`config.mk`:
```
export PLATFORM = asap7
export DESIGN_NAME = multicycle_control_fsm
export DESIGN_NICKNAME = d
export VERILOG_FILES = /design/src/rtl/multicycle_control_fsm.sv
export SDC_FILE = /design/constraint.sdc
export NUM_CORES = 1
export LEC_CHECK = 0
export BUFFER_PORTS_ARGS = -buffer_cell BUFx2_ASAP7_75t_R
export CELL_PAD_IN_SITES_DETAIL_PLACEMENT = 0
export CELL_PAD_IN_SITES_GLOBAL_PLACEMENT = 1
export CORE_ASPECT_RATIO = 1.1
export CORE_MARGIN = 1
export CORE_UTILIZATION = 41
export CORNER = BC
export CTS_BUF_LIST = BUFx4_ASAP7_75t_R
export DETAILED_ROUTE_END_ITERATION = 10
export PLACE_DENSITY = 0.91
export SKIP_CTS_REPAIR_TIMING = 1
export SYNTH_ARGS = -nofsm -noshare
export SYNTH_HDL_FRONTEND = slang
export SYNTH_SLANG_ARGS = --single-unit
```
`constraint.sdc`:
```
# times in ps, capacitances in fF
create_clock -name clk -period 200 [get_ports clk]
set_input_delay 10 -clock clk [delete_from_list [all_inputs] [get_ports clk]]
set_output_delay 10 -clock clk [all_outputs]
set_load 3 [all_outputs]
```
`src/rtl/multicycle_control_fsm.sv`:
```
// Multicycle MIPS sequencing controller: Moore state decode drives every datapath
// mux and write enable; memory states use a req/ready handshake with a wait watchdog.
module multicycle_control_fsm #(
  parameter bit          MEM_HANDSHAKE  = 1'b1,
  parameter int unsigned TIMEOUT_CYCLES = 255
) (
  input  logic       clk,
  input  logic       rst_n,
  input  logic [5:0] opcode,
  input  logic       mem_ready,
  output logic       mem_req,
  output logic       i_or_d,
  output logic       mem_write,
  output logic       ir_write,
  output logic       pc_write,
  output logic       branch,
  output logic [1:0] pc_src,
  output logic       alu_src_a,
  output logic [1:0] alu_src_b,
  output logic [1:0] alu_op,
  output logic       reg_dst,
  output logic       mem_to_reg,
  output logic       reg_write,
  output logic       illegal_op,
  output logic       mem_timeout,
  output logic [3:0] state
);

  localparam int unsigned CNT_W = 8;

  localparam logic [5:0] OP_R    = 6'b000000;
  localparam logic [5:0] OP_J    = 6'b000010;
  localparam logic [5:0] OP_BEQ  = 6'b000100;
  localparam logic [5:0] OP_ADDI = 6'b001000;
  localparam logic [5:0] OP_LW   = 6'b100011;
  localparam logic [5:0] OP_SW   = 6'b101011;

  typedef enum logic [3:0] {
    ST_FETCH  = 4'd0,
    ST_DECODE = 4'd1,
    ST_MEMADR = 4'd2,
    ST_MEMRD  = 4'd3,
    ST_MEMWB  = 4'd4,
    ST_MEMWR  = 4'd5,
    ST_EXEC   = 4'd6,
    ST_ALUWB  = 4'd7,
    ST_BRANCH = 4'd8,
    ST_ADDIEX = 4'd9,
    ST_ADDIWB = 4'd10,
    ST_JUMP   = 4'd11
  } state_t;

  state_t           r_state;
  state_t           w_state_nxt;
  logic [CNT_W-1:0] r_wait_cnt;
  logic [CNT_W-1:0] w_wait_cnt_nxt;

  logic       w_ready;
  logic       w_mem_state;
  logic       w_timeout;

  logic       w_mem_req;
  logic       w_i_or_d;
  logic       w_mem_write;
  logic       w_ir_write;
  logic       w_pc_write;
  logic       w_branch;
  logic [1:0] w_pc_src;
  logic       w_alu_src_a;
  logic [1:0] w_alu_src_b;
  logic [1:0] w_alu_op;
  logic       w_reg_dst;
  logic       w_mem_to_reg;
  logic       w_reg_write;
  logic       w_illegal_op;

  assign w_ready     = MEM_HANDSHAKE ? mem_ready : 1'b1;
  assign w_mem_state = (r_state == ST_FETCH) || (r_state == ST_MEMRD) || (r_state == ST_MEMWR);
  // Ready in the abort cycle wins, so the watchdog only fires while ready is still low.
  assign w_timeout   = w_mem_state && !w_ready && (r_wait_cnt == CNT_W'(TIMEOUT_CYCLES));

  // State and wait-counter registers; reset aborts any instruction in flight.
  always_ff @(posedge clk or negedge rst_n) begin
    if (!rst_n) begin
      r_state    <= ST_FETCH;
      r_wait_cnt <= '0;
    end else begin
      r_state    <= w_state_nxt;
      r_wait_cnt <= w_wait_cnt_nxt;
    end
  end

  // Next-state selection plus Moore control decode for the current state.
  always_comb begin
    w_state_nxt    = r_state;
    w_wait_cnt_nxt = '0;
    w_mem_req      = 1'b0;
    w_i_or_d       = 1'b0;
    w_mem_write    = 1'b0;
    w_ir_write     = 1'b0;
    w_pc_write     = 1'b0;
    w_branch       = 1'b0;
    w_pc_src       = 2'b00;
    w_alu_src_a    = 1'b0;
    w_alu_src_b    = 2'b00;
    w_alu_op       = 2'b00;
    w_reg_dst      = 1'b0;
    w_mem_to_reg   = 1'b0;
    w_reg_write    = 1'b0;
    w_illegal_op   = 1'b0;

    // Count only while parked in a memory state; any transition or re-entry clears it.
    if (w_mem_state && !w_ready && !w_timeout) begin
      w_wait_cnt_nxt = r_wait_cnt + CNT_W'(1);
    end

    case (r_state)
      ST_FETCH: begin
        w_mem_req   = 1'b1;
        w_alu_src_b = 2'b01;
        w_ir_write  = w_ready;
        w_pc_write  = w_ready;
        if (w_ready) w_state_nxt = ST_DECODE;
        else         w_state_nxt = ST_FETCH;
      end
      ST_DECODE: begin
        w_alu_src_b = 2'b11;
        case (opcode)
          OP_LW, OP_SW: w_state_nxt = ST_MEMADR;
          OP_R:         w_state_nxt = ST_EXEC;
          OP_BEQ:       w_state_nxt = ST_BRANCH;
          OP_ADDI:      w_state_nxt = ST_ADDIEX;
          OP_J:         w_state_nxt = ST_JUMP;
          default: begin
            w_state_nxt  = ST_FETCH;
            w_illegal_op = 1'b1;
          end
        endcase
      end
      ST_MEMADR: begin
        w_alu_src_a = 1'b1;
        w_alu_src_b = 2'b10;
        w_state_nxt = (opcode == OP_LW) ? ST_MEMRD : ST_MEMWR;
      end
      ST_MEMRD: begin
        w_mem_req = 1'b1;
        w_i_or_d  = 1'b1;
        if (w_ready)        w_state_nxt = ST_MEMWB;
        else if (w_timeout) w_state_nxt = ST_FETCH;
      end
      ST_MEMWB: begin
        w_reg_write  = 1'b1;
        w_mem_to_reg = 1'b1;
        w_state_nxt  = ST_FETCH;
      end
      ST_MEMWR: begin
        w_mem_req   = 1'b1;
        w_i_or_d    = 1'b1;
        w_mem_write = w_ready;
        if (w_ready || w_timeout) w_state_nxt = ST_FETCH;
      end
      ST_EXEC: begin
        w_alu_src_a = 1'b1;
        w_alu_op    = 2'b10;
        w_state_nxt = ST_ALUWB;
      end
      ST_ALUWB: begin
        w_reg_write = 1'b1;
        w_reg_dst   = 1'b1;
        w_state_nxt = ST_FETCH;
      end
      ST_BRANCH: begin
        w_alu_src_a = 1'b1;
        w_alu_op    = 2'b01;
        w_branch    = 1'b1;
        w_pc_src    = 2'b01;
        w_state_nxt = ST_FETCH;
      end
      ST_ADDIEX: begin
        w_alu_src_a = 1'b1;
        w_alu_src_b = 2'b10;
        w_state_nxt = ST_ADDIWB;
      end
      ST_ADDIWB: begin
        w_reg_write = 1'b1;
        w_state_nxt = ST_FETCH;
      end
      ST_JUMP: begin
        w_pc_write  = 1'b1;
        w_pc_src    = 2'b10;
        w_state_nxt = ST_FETCH;
      end
      default: w_state_nxt = ST_FETCH;
    endcase
  end

  // Every output is forced low while reset is asserted.
  assign mem_req     = rst_n & w_mem_req;
  assign i_or_d      = rst_n & w_i_or_d;
  assign mem_write   = rst_n & w_mem_write;
  assign ir_write    = rst_n & w_ir_write;
  assign pc_write    = rst_n & w_pc_write;
  assign branch      = rst_n & w_branch;
  assign pc_src      = rst_n ? w_pc_src    : 2'b00;
  assign alu_src_a   = rst_n & w_alu_src_a;
  assign alu_src_b   = rst_n ? w_alu_src_b : 2'b00;
  assign alu_op      = rst_n ? w_alu_op    : 2'b00;
  assign reg_dst     = rst_n & w_reg_dst;
  assign mem_to_reg  = rst_n & w_mem_to_reg;
  assign reg_write   = rst_n & w_reg_write;
  assign illegal_op  = rst_n & w_illegal_op;
  assign mem_timeout = rst_n & w_timeout;
  assign state       = rst_n ? r_state     : 4'd0;

endmodule

```
==> flow_metrics.env, run 1 <==
export IMPL_wire_per_inst_um=1.44
export IMPL_crit_required_ps=190
export IMPL_fin_crit_ps=201
export IMPL_rsz0062_at_grt="true"
export IMPL_drt_pass1_iterations=3
export IMPL_critical_path_buf_inv_count=2
export IMPL_endpoint_kind="output port"
export IMPL_grt_pass1_vias=1181
export IMPL_critPathKind="register to output port"
export IMPL_pin_count=31
export IMPL_drtIter0Drc=20
export IMPL_yosys_warnings=1
export IMPL_cap_violations=0
export IMPL_rows=22
export IMPL_grt_pass1_wl_um=509
export IMPL_cts_made_buffers=3
export IMPL_drive_above_1_share_pct=50.9
export IMPL_finalCoreUtilization_pct=58.2
export IMPL_start_util_pct=42.9
export IMPL_cp_cell_sequence="BUFx6f, XNOR2x1, OAI21x1, AND3x1, AND3x1, BUFx3"
export IMPL_area_growth_pct=35.7
export IMPL_hold_viol=0
export IMPL_dieArea_um2=62.1
export IMPL_tightest_slew_ps=41.5
export IMPL_gp_congestion=0.521
export IMPL_htreeDepth=1
export IMPL_synth_cell_types=31
export IMPL_r2r_worst_path_cells=4
export IMPL_fin_crit_sh_pct=100
export IMPL_cp_start_kind="register"
export IMPL_cpMostUsedCell="AND3x1"
export IMPL_dpl_hpwl_um=242
export IMPL_grt_util_all_layers_pct=6.16
export IMPL_core_um2=33.0
export IMPL_placed_cell_area_um2=18.1
export IMPL_violations="setup timing"
export IMPL_grt_max_degree=17
export IMPL_synth_cells=114
export IMPL_dpl_cell_count=198
export IMPL_antennaDiodeCount=0
export IMPL_hold_class="input port to async pin"
export IMPL_maxSlewHeadroom_pct=87.0
export IMPL_io_buffers=30
export IMPL_slew_viol_final=0
export IMPL_cts_root_buf="BUFx4"
export IMPL_preCtsSetupSlack_ps=28.4
export IMPL_cpLargestDelayFamily="flip-flops"
export IMPL_dieWidth_um=7.61
export IMPL_fin_cells=209
export IMPL_clk_pin_slew_ps=13
export IMPL_ys_ff_latch=12
export IMPL_final_area_um2=19.2
export IMPL_cts_tree="built"
export IMPL_critPathMaxFanout=7
export IMPL_n_fill_cell=191
export IMPL_clockBufferDepth=2
export IMPL_cp_depth=6
export IMPL_power_leakage_nw=11.9
export IMPL_avgSynthCellArea_um2=0.124
export IMPL_nets=175
export IMPL_crit_path_top_delay_cell="DFFASRHQNx1"
export IMPL_max_stage_delay_ps=43
export IMPL_arrival_ps=191
export IMPL_die_h_um=8.17
export IMPL_vias_per_cell=5.86
export IMPL_setup_viol=1
export IMPL_ys_seq_area_share_pct=32.1
export IMPL_ir_worst_vdd_v=0.00917
export IMPL_clock_latency_ps=36
export IMPL_vias=1224
export IMPL_drc_errors=0
export IMPL_grt_overflow_total=0
export IMPL_power_density_nw_per_um2=14700
export IMPL_synth_area_um2=14.2
export IMPL_setup_tns_ps=-0.875
export IMPL_wl_um=302
export IMPL_fmax_ghz=4.98
export IMPL_finalClockSkew_ps=1.33
export IMPL_ant_nets=0
export IMPL_outcome="finished, violations left"
export IMPL_cts_sink_count=12
export IMPL_setup_ws_ps=-0.875
==> through the flow <==
stage	hold WS [ps]	total power, mW
after floorplan	-6.90	0.171
after global placement	39.2	0.204
after detailed placement	39.8	0.205
after CTS	-2.83	0.274
after global routing	9.52	0.292
final	8.75	0.282
==> cell usage in the layout (no fill, tap or decap), types with 5 or more instances in the layout <==
cell	netlist	routed
AND2x2	14	14
AND3x1	21	21
BUFx2	5	30
BUFx3	2	11
DFFASRHQNx1	12	12
INVx1	9	7
NAND2x1	6	6
NOR2x1	5	5
TIEHIx1	1	12
==> path summary, 6_finish.rpt <==
path,startpoint,end,slack [ps]
setup / recovery,r_state[2],mem_timeout,-0.9
hold / removal,rst_n,r_state[3],9
setup reg to reg,r_wait_cnt[1],r_wait_cnt[7],32
hold reg to reg,r_wait_cnt[4],r_wait_cnt[4],50
max in group asynchronous,rst_n,r_wait_cnt[6],176
min in group clk,opcode[2],r_state[3],9
==> worst register-to-register path: cells and delay by family (launching register included) <==
family / cells / stage delay (ps)
AND/OR/NAND/NOR: 4 / 103
flip-flops: 1 / 53
==> cells by family after synthesis <==
| logic type | share of synthesized area [%] |
|---|---|
| buffers and inverters | 6.58 |
| AND/OR/NAND/NOR | 43.6 |
| flip-flops | 32.1 |
| AO/OA/AOI/OAI | 13.9 |
| XOR/XNOR | 3.50 |
| other | 0.309 |
==> per-layer routing <==
| layer | vias to the layer above | global-route usage (%) | part of all wire [%] | wire length (um) |
|---|---|---|---|---|
| M1 | 484 | - | - | - |
| M2 | 643 | 13.1 | 36 | 108 |
| M3 | 78 | 12.7 | 51 | 155 |
| M4 | 19 | 1.79 | 9.3 | 28 |
| M5 | 0 | 2.35 | 3.3 | 10 |
| M6 | 0 | 0 | 0 | 0 |
| M7 | - | 0 | 0 | 0 |
==> where the power goes <==
group / internal (mW) / leakage [nW] / switching [mW] / total (mW)
combinational: 0.0662 / 10.4 / 0.0740 / 0.140
clock: 0.0374 / 0.261 / 0.0325 / 0.0700
sequential: 0.0665 / 1.22 / 0.00561 / 0.0721
total: 0.170 / 11.9 / 0.112 / 0.282
==> synth_stat cells, drive strengths merged <==
master      n  area [um2]
OA31        1       0.219
NAND3       1       0.160
AND5        1       0.117
OAI21       2       0.233
AND4        3       0.321
NAND2       6       0.525
XNOR2       1       0.175
AO222       1       0.175
OR5         2       0.248
INV         9       0.394
NOR2        7       0.729
XOR2        2       0.321
AO32        2       0.233
OA21        4       0.408
OR2         4       0.350
AO21        4       0.350
OR3         4       0.408
DFFASRHQN  12        4.55
NOR3        1       0.160
BUF         7       0.539
OA211       3       0.350
OR4         1       0.102
AND2       14        1.22
AND3       21        1.84
TIEHI       1      0.0437
==> flip-flops by register name, summed over array words and instances (netlist names) <==
| signal | cells |
|---|---|
| r_state | 4 |
| r_wait_cnt | 8 |
==> area by class of cell <==
class                      instances  area (um2)  area share [%]
multi-input combinational         85        8.65            45.0
sequential                        12        4.55            23.7
timing repair buffer              43        3.44            17.9
tap                               44        1.28            6.67
tie                               12       0.525            2.73
inverter                           9       0.423            2.20
clock buffer                       3       0.306            1.59
clock inverter                     1      0.0583           0.303
(Power assumes the default switching activity.)
==> inputs of run 2 (changes only) <==
--- a/config.mk
+++ b/config.mk
@@ -10,11 +10,11 @@
 export CELL_PAD_IN_SITES_GLOBAL_PLACEMENT = 1
 export CORE_ASPECT_RATIO = 1.1
 export CORE_MARGIN = 1
-export CORE_UTILIZATION = 41
+export CORE_UTILIZATION = 45
 export CORNER = BC
 export CTS_BUF_LIST = BUFx4_ASAP7_75t_R
 export DETAILED_ROUTE_END_ITERATION = 10
-export PLACE_DENSITY = 0.91
+export PLACE_DENSITY = 0.95
 export SKIP_CTS_REPAIR_TIMING = 1
 export SYNTH_ARGS = -nofsm -noshare
 export SYNTH_HDL_FRONTEND = slang
==> constraint.sdc (replaced) <==
# times in ps, capacitances in fF
create_clock -name clk -period 235 [get_ports clk]
set_input_delay 11.75 -clock clk [delete_from_list [all_inputs] [get_ports clk]]
set_output_delay 11.75 -clock clk [all_outputs]
set_load 3 [all_outputs]
==> run 2 against run 1 <==
The flow now finishes without violations; combinational power down 33%; non-clock buffer count down 10; cell area down 5.7%; critical path depth down 1; first-iteration DRC count up 30%; sequential cell count unchanged; highest routed layer unchanged.
==> flow_metrics.env, run 2 (synthesized netlist as in run 1, its figures left out) <==
export IMPL_layout_commonest_cell="BUFx2"
export IMPL_drive_above_1_share_pct=46.5
export IMPL_fin_crit_ps=225
export IMPL_vias=1141
export IMPL_cts_made_buffers=3
export IMPL_critPathKind="register to output port"
export IMPL_p_total_mw=0.226
export IMPL_area_growth_pct=28.0
export IMPL_max_stage_delay_ps=70
export IMPL_vias_per_cell=5.79
export IMPL_fmax_ghz=4.44
export IMPL_cp_cell_sequence="XNOR2x1, OAI21x1, AND3x1, AND3x1, BUFx2"
export IMPL_critPathMaxFanout=11
export IMPL_wire_per_inst_um=1.42
export IMPL_rows=21
export IMPL_io_buffers=30
export IMPL_placed_cell_area_um2=17.7
export IMPL_final_area_um2=18.1
export IMPL_htreeDepth=1
export IMPL_setup_tns_ps=0
export IMPL_wl_um=279
export IMPL_finalClockSkew_ps=1.51
export IMPL_r2r_worst_path_cells=4
export IMPL_largest_reg_flops=8
export IMPL_start_util_pct=47.2
export IMPL_arrival_ps=213
export IMPL_pin_count=31
export IMPL_dieArea_um2=58.0
export IMPL_hold_slack_ps=9.76
export IMPL_cts_root_buf="BUFx4"
export IMPL_antennaDiodeCount=0
export IMPL_top_register="r_wait_cnt"
export IMPL_dieWidth_um=7.35
export IMPL_die_h_um=7.89
export IMPL_mostFrequentLayoutCells="BUFx2, AND3x1, AND2x2"
export IMPL_top_regs="r_wait_cnt: 8 flops, r_state: 4 flops"
export IMPL_drtIter0Drc=26
export IMPL_setup_viol=0
export IMPL_critical_path_buf_inv_count=1
export IMPL_n_fill_cell=186
export IMPL_grt_overflow_total=0
export IMPL_ant_nets=0
export IMPL_clockBufferDepth=2
export IMPL_fin_crit_sh_pct=95.8
export IMPL_outcome="finished clean"
export IMPL_power_leakage_nw=10.2
export IMPL_dpl_hpwl_um=228
export IMPL_clk_pin_slew_ps=13
export IMPL_endpoint_kind="output port"
export IMPL_grt_pass1_vias=1151
export IMPL_maxSlewHeadroom_pct=75.0
export IMPL_cp_depth=5
export IMPL_power_density_nw_per_um2=12500
export IMPL_crit_path_top_delay_cell="DFFASRHQNx1"
export IMPL_grt_util_all_layers_pct=6.26
export IMPL_hold_viol=0
export IMPL_drt_pass1_iterations=2
export IMPL_grt_pass1_wl_um=469
export IMPL_core_um2=30.0
export IMPL_nets=165
export IMPL_ir_worst_vdd_v=0.00645
export IMPL_crit_required_ps=223
export IMPL_cpLargestDelayFamily="flip-flops"
export IMPL_rsz0062_at_grt="false"
export IMPL_cts_sink_count=12
export IMPL_slew_viol_final=0
export IMPL_clock_latency_ps=36
export IMPL_tightest_slew_ps=80.1
export IMPL_cts_tree="built"
export IMPL_cp_start_kind="register"
export IMPL_cap_violations=0
export IMPL_cpMostUsedCell="AND3x1"
export IMPL_gp_congestion=0.492
export IMPL_drc_errors=0
export IMPL_hold_class="input port to async pin"
export IMPL_grt_max_degree=16
==> run 2: per-layer routing <==
layer	global-route usage, %	share of wire, %	routed length (um)
M2	13.1	35	98
M3	13.3	50	140
M4	2.18	9.7	27
M5	1.81	4.7	13
M6	0	0	0
M7	0	0	0
==> run 2: cell type report <==
cell class	instances	area, um2	area share (%)
Tap cell	42	1.22	6.75
Timing Repair Buffer	33	2.43	13.4
Sequential cell	12	4.55	25.1
Inverter	9	0.394	2.17
Multi-Input combinational cell	85	8.65	47.7
Tie cell	12	0.525	2.89
Clock buffer	3	0.306	1.69
Clock inverter	1	0.0583	0.322
==> run 2: metrics by stage <==
| stage | worst slack [ps] | utilization, % | instances |
|---|---|---|---|
| after floorplan | 69.7 | - | 125 |
| after global placement | 51.8 | 59.0 | 192 |
| after detailed placement | 49.9 | 59.0 | 192 |
| after CTS | 10.2 | 60.2 | 196 |
| after global routing | 3.95 | 60.4 | 197 |
| final | 9.77 | 60.4 | 197 |
==> run 2: power breakdown <==
| part | leakage, nW | switching, mW | internal (mW) |
|---|---|---|---|
| combinational | 8.68 | 0.0479 | 0.0457 |
| clock | 0.261 | 0.0276 | 0.0318 |
| sequential | 1.22 | 0.0167 | 0.0566 |
| total | 10.2 | 0.0922 | 0.134 |
==> run 2: path summary, 6_finish.rpt <==
kind	start	end	slack (ps)
min in group clk	mem_ready	r_wait_cnt[5]	11
setup / recovery	r_state[1]	mem_timeout	10
hold / removal	rst_n	r_wait_cnt[6]	10
hold reg to reg	r_wait_cnt[4]	r_wait_cnt[4]	50
setup reg to reg	r_state[1]	r_wait_cnt[3]	49
max in group asynchronous	rst_n	r_state[1]	209
==> run 2: worst register-to-register path: stages (launching register included) <==
cell and delay (ps):
DFFASRHQNx1 70, XNOR2x1 31, OAI21x1 17, AND4x2 36, AND3x1 21
